## src/rtl/ram_n_pkg.sv

```systemverilog
// Shared definitions for the parametrised word store and its clear sequencer:
// sequencer state encodings and the default geometry reused by banked RAMs.
package ram_n_pkg;

  typedef enum logic {
    ST_IDLE  = 1'b0,
    ST_CLEAR = 1'b1
  } clr_state_e;

  localparam int DEF_WIDTH  = 16;
  localparam int DEF_ADDR_W = 3;

endpackage

```

## src/rtl/ram_n_if.sv

```systemverilog
// Access bus of the word store: data/address/write-enable/clear request in,
// combinational read data and clear-in-progress flag out.
interface ram_n_if
  import ram_n_pkg::*;
#(
  parameter int WIDTH  = DEF_WIDTH,
  parameter int ADDR_W = DEF_ADDR_W
);

  logic [WIDTH-1:0]  in;
  logic [ADDR_W-1:0] address;
  logic              load;
  logic              clear;
  logic [WIDTH-1:0]  out;
  logic              busy;

  modport master (
    output in, address, load, clear,
    input  out, busy
  );

  modport slave (
    input  in, address, load, clear,
    output out, busy
  );

endinterface

```

## src/rtl/ram_n_clear_seq.sv

```systemverilog
// Clear sequencer: owns the array while sweeping zeros through every word
// after reset or on a clear request accepted in IDLE.
module ram_clear_seq
  import ram_n_pkg::*;
#(
  parameter int ADDR_W = DEF_ADDR_W
) (
  input  logic              clk,
  input  logic              reset,
  input  logic              clear_i,
  output logic              busy_o,
  output logic [ADDR_W-1:0] cnt_o,
  output logic              clr_we_o
);

  clr_state_e        state_q;
  logic [ADDR_W-1:0] cnt_q;

  // State and sweep counter; the counter wraps to 0 on the last word.
  always_ff @(posedge clk) begin
    if (reset) begin
      state_q <= ST_CLEAR;
      cnt_q   <= {ADDR_W{1'b0}};
    end else begin
      case (state_q)
        ST_IDLE: begin
          if (clear_i) begin
            state_q <= ST_CLEAR;
            cnt_q   <= {ADDR_W{1'b0}};
          end else begin
            state_q <= ST_IDLE;
            cnt_q   <= cnt_q;
          end
        end
        ST_CLEAR: begin
          if (cnt_q == {ADDR_W{1'b1}}) begin
            state_q <= ST_IDLE;
            cnt_q   <= {ADDR_W{1'b0}};
          end else begin
            state_q <= ST_CLEAR;
            cnt_q   <= cnt_q + ADDR_W'(1);
          end
        end
        default: begin
          state_q <= ST_IDLE;
          cnt_q   <= {ADDR_W{1'b0}};
        end
      endcase
    end
  end

  assign busy_o   = (state_q == ST_CLEAR);
  assign cnt_o    = cnt_q;
  // The reset edge itself performs no array write.
  assign clr_we_o = (state_q == ST_CLEAR) && !reset;

endmodule

```

## src/rtl/ram_n.sv

```systemverilog
// Parametrised 2**ADDR_W x WIDTH word store: combinational read, write on the
// rising edge when load is high, with a built-in zeroing sweep.
module ram_n
  import ram_n_pkg::*;
#(
  parameter int WIDTH  = DEF_WIDTH,
  parameter int ADDR_W = DEF_ADDR_W
) (
  input logic   clk,
  input logic   reset,
  ram_n_if.slave bus
);

  localparam int DEPTH = 2 ** ADDR_W;

  logic [WIDTH-1:0]  mem_q [DEPTH];
  logic              busy_s;
  logic              clr_we_s;
  logic [ADDR_W-1:0] cnt_s;
  logic              we_s;
  logic [ADDR_W-1:0] waddr_s;
  logic [WIDTH-1:0]  wdata_s;

  ram_clear_seq #(
    .ADDR_W (ADDR_W)
  ) u_clear_seq (
    .clk      (clk),
    .reset    (reset),
    .clear_i  (bus.clear),
    .busy_o   (busy_s),
    .cnt_o    (cnt_s),
    .clr_we_o (clr_we_s)
  );

  // Write mux: the sweep wins; user loads only land in IDLE with no clear pending.
  always_comb begin
    we_s    = 1'b0;
    waddr_s = bus.address;
    wdata_s = bus.in;
    if (clr_we_s) begin
      we_s    = 1'b1;
      waddr_s = cnt_s;
      wdata_s = {WIDTH{1'b0}};
    end else if (!busy_s && !reset && !bus.clear && bus.load) begin
      we_s = 1'b1;
    end else begin
      we_s = 1'b0;
    end
  end

  // Array storage; contents are meaningful only after the first sweep.
  always_ff @(posedge clk) begin
    if (we_s) begin
      mem_q[waddr_s] <= wdata_s;
    end
  end

  // Read data is masked to zero while the sweep owns the array.
  always_comb begin
    if (busy_s) begin
      bus.out = {WIDTH{1'b0}};
    end else begin
      bus.out = mem_q[bus.address];
    end
  end

  assign bus.busy = busy_s;

endmodule

```

## src/flat_wrapper.sv

```systemverilog
// flat-port wrapper written by rule: the top's interface ports become plain ports
module ram_n_flat import ram_n_pkg::*;
#(
  parameter int WIDTH  = DEF_WIDTH,
  parameter int ADDR_W = DEF_ADDR_W
)
  (clk, reset, bus_in, bus_address, bus_load, bus_clear, bus_out, bus_busy);
  ram_n_if #(.WIDTH(WIDTH), .ADDR_W(ADDR_W)) bus_i ();
  input logic clk;
  input logic reset;
  input wire logic [$bits(bus_i.in)-1:0] bus_in;
  input wire logic [$bits(bus_i.address)-1:0] bus_address;
  input wire logic [$bits(bus_i.load)-1:0] bus_load;
  input wire logic [$bits(bus_i.clear)-1:0] bus_clear;
  output wire logic [$bits(bus_i.out)-1:0] bus_out;
  output wire logic [$bits(bus_i.busy)-1:0] bus_busy;
  assign bus_i.in = bus_in;
  assign bus_i.address = bus_address;
  assign bus_i.load = bus_load;
  assign bus_i.clear = bus_clear;
  assign bus_out = bus_i.out;
  assign bus_busy = bus_i.busy;
  ram_n #(.WIDTH(WIDTH), .ADDR_W(ADDR_W)) u_core (.clk(clk), .reset(reset), .bus(bus_i));
endmodule
```

## config.mk

```make
export PLATFORM = asap7
export DESIGN_NAME = ram_n_flat
export DESIGN_NICKNAME = d
export VERILOG_FILES = /design/src/rtl/ram_n_pkg.sv /design/src/rtl/ram_n_if.sv /design/src/rtl/ram_n_clear_seq.sv /design/src/rtl/ram_n.sv /design/src/flat_wrapper.sv
export SDC_FILE = /design/constraint.sdc
export NUM_CORES = 1
export LEC_CHECK = 0
export BUFFER_PORTS_ARGS = -buffer_cell BUFx4_ASAP7_75t_R
export CORE_MARGIN = 0.75
export CORE_UTILIZATION = 61
export CORNER = WC
export DETAILED_ROUTE_END_ITERATION = 16
export PLACE_DENSITY = 0.85
export RECOVER_POWER = 50
export SYNTH_ARGS = -nofsm -noshare
export SYNTH_HDL_FRONTEND = slang
export SYNTH_HIERARCHICAL = 1
export SYNTH_MINIMUM_KEEP_SIZE = 0
export SYNTH_SLANG_ARGS = --single-unit
export TNS_END_PERCENT = 10
```

## constraint.sdc

```tcl
# times in ps, capacitances in fF
create_clock -name clk -period 628 [get_ports clk]
set_input_delay 188.4 -clock clk [delete_from_list [all_inputs] [get_ports clk]]
set_output_delay 188.4 -clock clk [all_outputs]
set_load 1 [all_outputs]
```

# [Word-level counts from Yosys, hierarchy flattened]
# Memories as Yosys holds them, arrays and structs flattened.
# Cells that the tools add are included.
[op_classes] add_sub_neg=1 multipliers=0 div_mod_pow=0 magnitude_cmp=0 eq_ne=2 shifts=0 muxes=13 bitwise_logic=1 n_reduce_logical=7
[op_table] op="$mux W16" count=2
[op_table] op="$mux W3" count=3
[op_table] op="$mux W1" count=6
[op_table] op="$pmux W3 S2" count=1
[op_table] op="$logic_and A1 B1 Y1" count=4
[op_table] op="$add A3 B1 Y3 const B" count=1
[op_table] op="$eq A3 B3 Y1 const B" count=1
[op_table] op="$logic_not A1 Y1" count=3
[op_table] op="$ne A2 B2 Y1 const B" count=1
[op_table] op="$pmux W1 S2" count=1
[op_table] op="$not A1 Y1" count=1
[totals] register_bits=4 latch_bits=0 ram_bits=128 mem_bits_ro=0 n_memories=1
[memory_table] memory="u_core.mem_q" words=8 width=16 read_ports=1 rd_clocked_by_memory_dff=0 wr=1 line_no="ram_n.sv:16" source="logic [WIDTH-1:0] mem_q [DEPTH];"

# [Logic depth before layout (Yosys ltp)]
# Gate-level depths: netlist (run 1).
[depth] word_depth=8 ltp_mapped=9 ltp_nobuf=5

# [Cells and area by module]
# Netlist (run 1), hierarchy kept.
[modules_own_cells] module="ram_n" n_inst=1 cells_each=638 area_per_inst_um2=88.369 seq_area_each_um2=37.325
[modules_own_cells] module="ram_clear_seq" n_inst=1 cells_each=28 area_per_inst_um2=3.353 seq_area_each_um2=1.166

# [Least setup slack after synthesis (run 1)]
# No wires, ideal clock.
[synth_path] path_type="input-to-output" from="input port bus_address[0]" to="output port bus_out[1]" arrival_ps=404.1 t_required_ps=439.6 slack_ps=35.5 path_stages=6 path_cell_list="BUFx4f > BUFx2 > BUFx2 > OA211x2 > NOR2x1 > AOI21x1"
[synth_via] elab_chain_cells=2
[synth_rtl] element="start: declaration" line_no="flat_wrapper.sv:12" source="input wire logic [$bits(bus_i.address)-1:0] bus_address;"
[synth_rtl] element="$mem_v2 Z8 W16"
[synth_rtl] element="$mux W16" line_no="ram_n.sv:60" source="if (busy_s) begin"
[synth_rtl] element="end: declaration" line_no="flat_wrapper.sv:15" source="output wire logic [$bits(bus_i.out)-1:0] bus_out;"
# No other way between the ends.

# [Worst setup path in the final report (run 1)]
[layout_path] from="input port bus_address[2]" to="output port bus_out[4]"
# Same word-level chain as after synthesis.

==> results.json, run 1 <==
{
  "status": "complete, but fails checks",
  "violations": "negative setup slack",
  "fp.coreArea_sq_um": 148.3,
  "layout_setup_ws_ps": -2.918,
  "drv_slew": 0,
  "port_buffers": 39,
  "die_w_um": 13.76,
  "vias": 6647,
  "grt_pass1_wl_um": 3180,
  "cp.arrival_ps": 443,
  "dieArea_sq_um": 189.4,
  "syn2layout_area_growth_pct": 13.78,
  "ios": 40,
  "slew_headroom_pct": 44.95,
  "grt_usage_pct": 13.29,
  "clk_path_buf_depth": 2,
  "finalCritPeriodShare_pct": 100.5,
  "cts_setup_buffers": 0,
  "min_period_ps": 630.9,
  "wl_per_cell_um": 2.526,
  "clock-sinks": 132,
  "start_util_pct": 61.86,
  "final_core_util_pct": 70.38,
  "syn_nets": 689,
  "clk_pin_slew_ps": 21,
  "ys_seq_elements": 132,
  "power_w": 0.0005647,
  "firstDrtPassIters": 4,
  "drive_gt1_share_pct": 26.81,
  "globalRoute.totalOverflow": 0,
  "antennaDiodeCount": 0,
  "hold_viol": 0,
  "rows": 45,
  "cp-end-kind": "primary output",
  "synth_cell_type_count": 24,
  "rsz0062_at_grt": "true",
  "yosysWarnings": 34,
  "drt_iter0_markers": 156,
  "power_leakage_nw": 1340,
  "yosysSeqAreaShare_pct": 41.96,
  "worst_slew_pin_slew_ps": 176.2,
  "syn_avg_cell_area_sq_um": 0.1377,
  "p_per_area_nw_per_um2": 5411,
  "numCtsBuffers": 17,
  "wirelength_um": 2046,
  "critical_path_required_ps": 440,
  "cts_root_buf": "BUFx4",
  "max_clock_freq_ghz": 1.585,
  "nNetsFinal": 732,
  "htreeDepth": 4,
  "hold_slack_ps": 76.01,
  "ir_worst_vdd_v": 0.002132,
  "path_max_fanout": 8,
  "path_class": "in2out",
  "ant_nets": 0,
  "synthCells": 666,
  "gp_congestion": 0.5952,
  "hold_class": "reg2reg",
  "dp_hpwl_um": 1315,
  "n_fill_cell": 635,
  "finClkSkew_ps": 7.605,
  "place_ws_ps": -41.90,
  "setup_viol": 3,
  "syn-cell-area_sq_um": 91.72,
  "clk_latency_ps": 122,
  "crit_path_start_kind": "primary input",
  "dieHeight_um": 13.76,
  "cts_tree": "done",
  "hold_buffers": 0,
  "viasPerCell": 8.206,
  "drc": 0,
  "maxCapViolations": 0,
  "grt_pass1_vias": 6226,
  "grt_max_degree": 28
}
kinds of logic (layout without fill, tap and decap cells):
family                 count (synthesis)  count (layout)  synth area share [%]
AOI/OAI and AO/OA                    239             239                 32.00
DFF                                  132             132                 41.96
and+or+nand+nor                      193             193                 18.53
buffers and inverters                102             156                 7.503
sequential cells by signal (all words and copies together), names as in the netlist:
name and cells:
u_core/u_clear_seq/cnt_o 3, u_core/mem_q 128, u_core/u_clear_seq/busy_o 1
metrics by stage:
| step | area [sq um] | TNS (ps) | instances |
|---|---|---|---|
| after detailed placement | 96.87 | -560.9 | 774 |
| final | 104.4 | -5.178 | 810 |
| after global placement | 96.87 | -507.6 | 774 |
| after global routing | 104.4 | -33.29 | 810 |
| after floorplan | 91.72 | 0 | 666 |
| after CTS | 104.4 | 0 | 810 |
synthesized netlist by cell type:
master | n | share of area, %
AO21x2 | 1 | 0.11
AO221x1 | 16 | 2.5
OAI22x1 | 66 | 10
BUFx2 | 35 | 2.8
OR4x1 | 4 | 0.45
OR5x1 | 2 | 0.25
AOI21x1 | 16 | 2.0
AND3x1 | 1 | 0.095
BUFx6f | 6 | 0.95
NAND2x1 | 55 | 5.2
AND2x2 | 35 | 3.3
OA21x2 | 3 | 0.33
AO21x1 | 33 | 3.1
BUFx3 | 14 | 1.3
DFFHQNx1 | 132 | 42
OAI21x1 | 70 | 8.9
BUFx4f | 2 | 0.25
OR2x2 | 5 | 0.48
INVx2 | 2 | 0.13
OR3x1 | 72 | 6.9
OA31x2 | 1 | 0.24
INVx1 | 43 | 2.1
OA211x2 | 33 | 4.2
NOR2x1 | 19 | 1.8
cell type report:
| cell class | count | area, sq um | share of cell area [%] |
|---|---|---|---|
| well taps | 90 | 2.624 | 2.515 |
| multi-input cells | 432 | 46.47 | 44.52 |
| repair buffers | 81 | 9.113 | 8.731 |
| inverters | 45 | 2.041 | 1.956 |
| flip-flops and latches | 132 | 38.51 | 36.90 |
| clock buffers | 27 | 5.336 | 5.113 |
| clock inverters | 3 | 0.2770 | 0.2654 |
metal layers:
layer  routed length, um  track usage [%]  vias up
M1                     -                -     2449
M2                   641            28.46     3539
M3                  1061            28.05      577
M4                   278            4.201       82
M5                    65            3.811        0
M6                     0                0        0
M7                     0                0        -
final timing paths:
kind                                                           start                       endpoint  slack (ps)  cells after the start
worst max-delay path                                  bus_address[2]                     bus_out[4]          -3                      7
worst min-delay path                   u_core/mem_q[2][11]$_DFFE_PP_  u_core/mem_q[2][11]$_DFFE_PP_          76                      1
worst min register to register         u_core/mem_q[2][11]$_DFFE_PP_  u_core/mem_q[2][11]$_DFFE_PP_          76                      1
worst max register to register  u_core/u_clear_seq/busy_o$_SDFF_PP1_  u_core/mem_q[4][11]$_DFFE_PP_          74                      7
report_power, final:
group,leakage (nW),total (W),internal [W],switching (W)
Clock,114,0.000215,0.000139,0.0000760
Combinational,846,0.0000818,0.0000421,0.0000389
Sequential,380,0.000268,0.000245,0.0000227
cell usage in the layout, fill, tap and decap left out, types with 2 or more instances in the layout:
cell type and instances:
BUFx6f 9, BUFx4 30, OR2x2 5, OAI22x1 66, OA211x2 33, OA21x2 3
AO21x1 33, INVx1 43, NOR2x1 18, BUFx2 23, OAI21x1 70, INVx3 2
AOI21x1 16, OR3x1 72, OR4x1 4, BUFx12f 4, AND2x2 34, BUFx3 5
OR5x1 2, AO221x1 16, BUFx4f 11, DFFHQNx1 131, BUFx10 23, INVx5 2
NAND2x1 55
what timing repair did:
| item | CTS | global route |
|---|---|---|
| resized for setup | 29 | 10 |
| setup endpoints to repair | 16 | 16 |
| gates cloned | 6 | 0 |
| pin swaps | 6 | 6 |
critical path, cell delays in order:
cell and delay [ps]:
BUFx4 36, BUFx3 36, NOR2x2 23, BUFx6f 33, AO221x1 55, AOI21x1 19, BUFx4 50
Note: power is estimated with default switching activity, not from simulation.
==> run 2: changes to the inputs <==
--- a/config.mk
+++ b/config.mk
@@ -12,6 +12,8 @@
 export DETAILED_ROUTE_END_ITERATION = 16
 export PLACE_DENSITY = 0.85
 export RECOVER_POWER = 50
+export SKIP_CTS_REPAIR_TIMING = 1
+export SLEW_MARGIN = 20
 export SYNTH_ARGS = -nofsm -noshare
 export SYNTH_HDL_FRONTEND = slang
 export SYNTH_HIERARCHICAL = 1
==> run 2 against run 1 <==
Net effect: the flow now finishes without violations; total power is 0.19% higher; setup slack improved by 3.5 ps; cell area increased by 0.66%; worst hold slack improved by 0.087 ps; clock-buffer cell count unchanged; sequential power barely moved; non-clock buffer count grew 2; maximum frequency increased by 0.55%; largest power group unchanged.
==> results.json, run 2 (same netlist as run 1, synthesis figures left out) <==
{
  "dieArea_sq_um": 189.4,
  "ios": 40,
  "syn2layout_area_growth_pct": 14.53,
  "clk_latency_ps": 122,
  "start_util_pct": 61.86,
  "final_area_sq_um": 105.0,
  "rr_worst_depth": 7,
  "max_clock_freq_ghz": 1.594,
  "slew_headroom_pct": 44.70,
  "slowest_delay_ps": 51,
  "cts_root_buf": "BUFx4",
  "maxCapViolations": 0,
  "htreeDepth": 4,
  "drive_gt1_share_pct": 27.01,
  "port_buffers": 39,
  "cts_tree": "done",
  "crit_path_start_kind": "primary input",
  "drt_iter0_markers": 172,
  "ir_worst_vdd_v": 0.002136,
  "nNetsFinal": 734,
  "drv_slew": 0,
  "grt_pass1_vias": 6109,
  "clk_path_buf_depth": 2,
  "finClkSkew_ps": 7.204,
  "slowest_stage": "BUFx4",
  "min_to": "u_core/mem_q[2][11]$_DFFE_PP_",
  "clkPwrFrac_pct": 38.0,
  "p_per_area_nw_per_um2": 5386,
  "swShare_pct": 24.37,
  "largest_register_ffs": 128,
  "timing.rr.start": "u_core/u_clear_seq/busy_o$_SDFF_PP1_",
  "grt_max_degree": 45,
  "ant_nets": 0,
  "hold_depth": 1,
  "sequentialPowerShare_pct": 47.3,
  "power_leakage_nw": 1355,
  "critical_path_required_ps": 440,
  "power_w": 0.0005658,
  "top_register": "u_core/mem_q",
  "internal_power_w": 0.0004266,
  "cp-end-kind": "primary output",
  "hold_viol": 0,
  "finalSetupTns_ps": 0,
  "path_max_fanout": 8,
  "worst_slew_pin_slew_ps": 177.0,
  "grt_pass1_wl_um": 3052,
  "firstDrtPassIters": 5,
  "hold_start": "u_core/mem_q[2][11]$_DFFE_PP_",
  "rsz0062_at_grt": "true",
  "setup_viol": 0,
  "numCtsBuffers": 17,
  "cpMostUsedCell": "BUFx4",
  "vias": 6702,
  "layout_common_cells": "DFFHQNx1 (131), OR3x1 (72), OAI21x1 (70)",
  "grt_usage_pct": 12.66,
  "cp.arrival_ps": 439,
  "r2r_setup_slack_ps": 77,
  "status": "finished, final reports clean",
  "antennaDiodeCount": 0,
  "die_w_um": 13.76,
  "path_class": "in2out",
  "crit_chain": "BUFx4 -> BUFx3 -> NOR2x2 -> BUFx6f -> AO221x1 -> AOI21x1 -> BUFx4",
  "wirelength_um": 2068,
  "finalCritPeriodShare_pct": 99.92,
  "dp_hpwl_um": 1315,
  "final_common_cell": "DFFHQNx1",
  "min_period_ps": 627.5,
  "dieHeight_um": 13.76,
  "fp.coreArea_sq_um": 148.3,
  "switchingPower_w": 0.0001379,
  "rows": 45,
  "viasPerCell": 8.254,
  "clk_pin_slew_ps": 21,
  "gp_congestion": 0.5952,
  "placed_area_sq_um": 96.87,
  "globalRoute.totalOverflow": 0,
  "hold_class": "reg2reg",
  "wl_per_cell_um": 2.547,
  "pwr-share-comb_pct": 14.7,
  "clock-sinks": 132,
  "r2r-end": "u_core/mem_q[4][11]$_DFFE_PP_",
  "drc": 0
}
run 2: final cells by class:
cell class / count / area (sq um)
Sequential cell: 132 / 38.51
Tap cell: 90 / 2.624
Inverter: 45 / 2.056
Clock buffer: 27 / 5.336
Multi-Input combinational cell: 432 / 46.52
Clock inverter: 3 / 0.2770
Timing Repair Buffer: 83 / 9.725
Fill cell: 629 / 43.23
run 2: stage by stage:
stage | utilization, % | hold slack (ps) | setup WS [ps] | cells
2_1_floorplan | - | 73.72 | 35.51 | 666
3_3_place_gp | 65.33 | 75.41 | -36.47 | 774
3_5_place_dp | 65.33 | 76.16 | -41.90 | 774
4_1_cts | 69.12 | 76.35 | -41.99 | 804
5_1_grt | 70.85 | 78.65 | -2.352 | 812
6_report | 70.85 | 76.09 | 0.5330 | 812
run 2: metal layers:
layer | up-vias | global-route usage, % | routed length [um]
M1 | 2453 | - | -
M2 | 3584 | 27.43 | 651
M3 | 592 | 26.68 | 1074
M4 | 73 | 3.889 | 284
M5 | 0 | 3.484 | 58
M6 | 0 | 0 | 0
M7 | - | 0 | 0
run 2: power groups by stage:
stage               clock (W)  combinational (W)  sequential, W
floorplan                   0          0.0000654       0.000271
global placement            0          0.0000760       0.000273
detailed placement          0          0.0000773       0.000273
CTS                  0.000215          0.0000777       0.000268
global route         0.000223          0.0000860       0.000269
finish               0.000215          0.0000829       0.000268
run 2: critical path: cells and delay by family:
family | cells | cell delay (ps)
AND/OR/NAND/NOR | 1 | 24
buffers and inverters | 4 | 158
AO/OA/AOI/OAI | 2 | 66
run 2: worst max-delay path by stage:
stage / from / endpoint / cells after the start / slack (ps)
floorplan: bus_address[0] / bus_out[1] / 6 / 36
global placement: bus_address[0] / bus_out[12] / 7 / -36
detailed placement: bus_address[0] / bus_out[11] / 7 / -42
CTS: bus_address[0] / bus_out[11] / 7 / -42
global route: bus_address[2] / bus_out[1] / 6 / -2
finish: bus_address[2] / bus_out[8] / 7 / 0.5
==> run 3: changes to the inputs <==
--- a/config.mk
+++ b/config.mk
@@ -12,8 +12,8 @@
 export DETAILED_ROUTE_END_ITERATION = 16
 export PLACE_DENSITY = 0.85
 export RECOVER_POWER = 50
+export SETUP_SLACK_MARGIN = 10.0
 export SKIP_CTS_REPAIR_TIMING = 1
-export SLEW_MARGIN = 20
 export SYNTH_ARGS = -nofsm -noshare
 export SYNTH_HDL_FRONTEND = slang
 export SYNTH_HIERARCHICAL = 1
==> run 3 against run 2 <==
Net effect: global-route usage unchanged; maximum frequency up 2.1%; register-to-register slack worse by 9.9 ps; via count down 0.54%; critical endpoint is now bus_out[3]; largest cell class unchanged.
==> results.json, run 3 (same netlist as run 1, synthesis figures left out) <==
{
  "cp.arrival_ps": 426,
  "seq_area_sq_um": 38.51,
  "r2r-end": "u_core/mem_q[4][11]$_DFFE_PP_",
  "dieHeight_um": 13.76,
  "start_util_pct": 61.86,
  "numCtsBuffers": 17,
  "wl_per_cell_um": 2.546,
  "maxCapViolations": 0,
  "setup_viol": 0,
  "grt_usage_pct": 12.66,
  "cts_root_buf": "BUFx4",
  "drt_iter0_markers": 134,
  "drive_gt1_share_pct": 27.11,
  "layout_setup_ws_ps": 13.22,
  "min_to": "u_core/mem_q[2][11]$_DFFE_PP_",
  "drv_slew": 0,
  "firstDrtPassIters": 4,
  "critical_path_required_ps": 440,
  "nNetsFinal": 735,
  "ios": 40,
  "htreeDepth": 4,
  "clk_path_buf_depth": 2,
  "finalCritPeriodShare_pct": 97.89,
  "rsz0062_at_grt": "true",
  "cp-end-kind": "primary output",
  "slew_headroom_pct": 45.06,
  "timing.rr.start": "u_core/u_clear_seq/busy_o$_SDFF_PP1_",
  "fp.coreArea_sq_um": 148.3,
  "grt_pass1_wl_um": 3052,
  "top_register": "u_core/mem_q",
  "grt_max_degree": 45,
  "n_fill_cell": 628,
  "cts_tree": "done",
  "drc": 0,
  "wirelength_um": 2070,
  "globalRoute.totalOverflow": 0,
  "place_ws_ps": -41.90,
  "path_class": "in2out",
  "multi_input_area_sq_um": 46.47,
  "hold_viol": 0,
  "ant_nets": 0,
  "gp_congestion": 0.5952,
  "finClkSkew_ps": 7.414,
  "dieArea_sq_um": 189.4,
  "worst_slew_pin_slew_ps": 175.8,
  "clk_pin_slew_ps": 21,
  "largest_register_ffs": 128,
  "grt_pass1_vias": 6109,
  "p_per_area_nw_per_um2": 5371,
  "power_leakage_nw": 1364,
  "hold_start": "u_core/mem_q[2][11]$_DFFE_PP_",
  "rr_worst_depth": 7,
  "r2r_setup_slack_ps": 67,
  "final_cells": 813,
  "final_common_cell": "DFFHQNx1",
  "port_buffers": 39,
  "layout_common_cells": "DFFHQNx1 (131), OR3x1 (72), OAI21x1 (70)",
  "clock-sinks": 132,
  "die_w_um": 13.76,
  "min_period_ps": 614.8,
  "antennaDiodeCount": 0,
  "status": "finished, final reports clean",
  "clk_latency_ps": 122,
  "hold_depth": 1,
  "power_w": 0.0005664,
  "path_max_fanout": 7,
  "dp_hpwl_um": 1315,
  "viasPerCell": 8.199,
  "finalSetupTns_ps": 0,
  "crit_start": "bus_address[0]",
  "vias": 6666,
  "place_inst": 774,
  "crit_path_start_kind": "primary input",
  "syn2layout_area_growth_pct": 14.97,
  "ir_worst_vdd_v": 0.002216,
  "hold_class": "reg2reg",
  "max_clock_freq_ghz": 1.627,
  "rows": 45
}
-- run 3: cell type report --
| class | instances | area share, % |
|---|---|---|
| flip-flops and latches | 132 | 36.51 |
| multi-input cells | 432 | 44.06 |
| clock buffers | 27 | 5.060 |
| clock inverters | 3 | 0.2627 |
| repair buffers | 84 | 9.636 |
| inverters | 45 | 1.977 |
| well taps | 90 | 2.489 |
-- run 3: power breakdown --
part / internal (W) / switching (W) / leakage (nW) / total, W
registers: 0.000245 / 0.0000227 / 380 / 0.000268
logic: 0.0000433 / 0.0000391 / 870 / 0.0000833
clock network: 0.000139 / 0.0000761 / 114 / 0.000215
total: 0.000427 / 0.000138 / 1360 / 0.000566
-- run 3: worst max-delay path: stages --
cell and delay (ps):
BUFx12f 26, BUFx12f 29, AND2x2 29, AO21x1 36
AO221x1 55, AOI21x1 25, BUFx4f 33
-- run 3: worst max path at each step --
stage                             end  slack [ps]
after global placement    bus_out[12]         -36
after global routing       bus_out[2]           8
after CTS                 bus_out[11]         -42
after detailed placement  bus_out[11]         -42
final                      bus_out[3]          13
after floorplan            bus_out[1]          36
-- run 3: layer usage --
metal	wire, um	vias up	part of all wire (%)	track usage [%]
M1	-	2455	-	-
M2	672	3591	32	27.43
M3	1073	535	52	26.68
M4	254	83	12	3.889
M5	69	2	3.3	3.484
M6	0	0	0	0
M7	0	-	0	0
-- run 3: through the flow --
step	area, sq um	hold slack (ps)	util (%)
2_1_floorplan	91.72	73.72	-
3_3_place_gp	96.87	75.41	65.33
3_5_place_dp	96.87	76.16	65.33
4_1_cts	102.5	76.35	69.12
5_1_grt	105.5	78.65	71.12
6_report	105.5	76.14	71.12
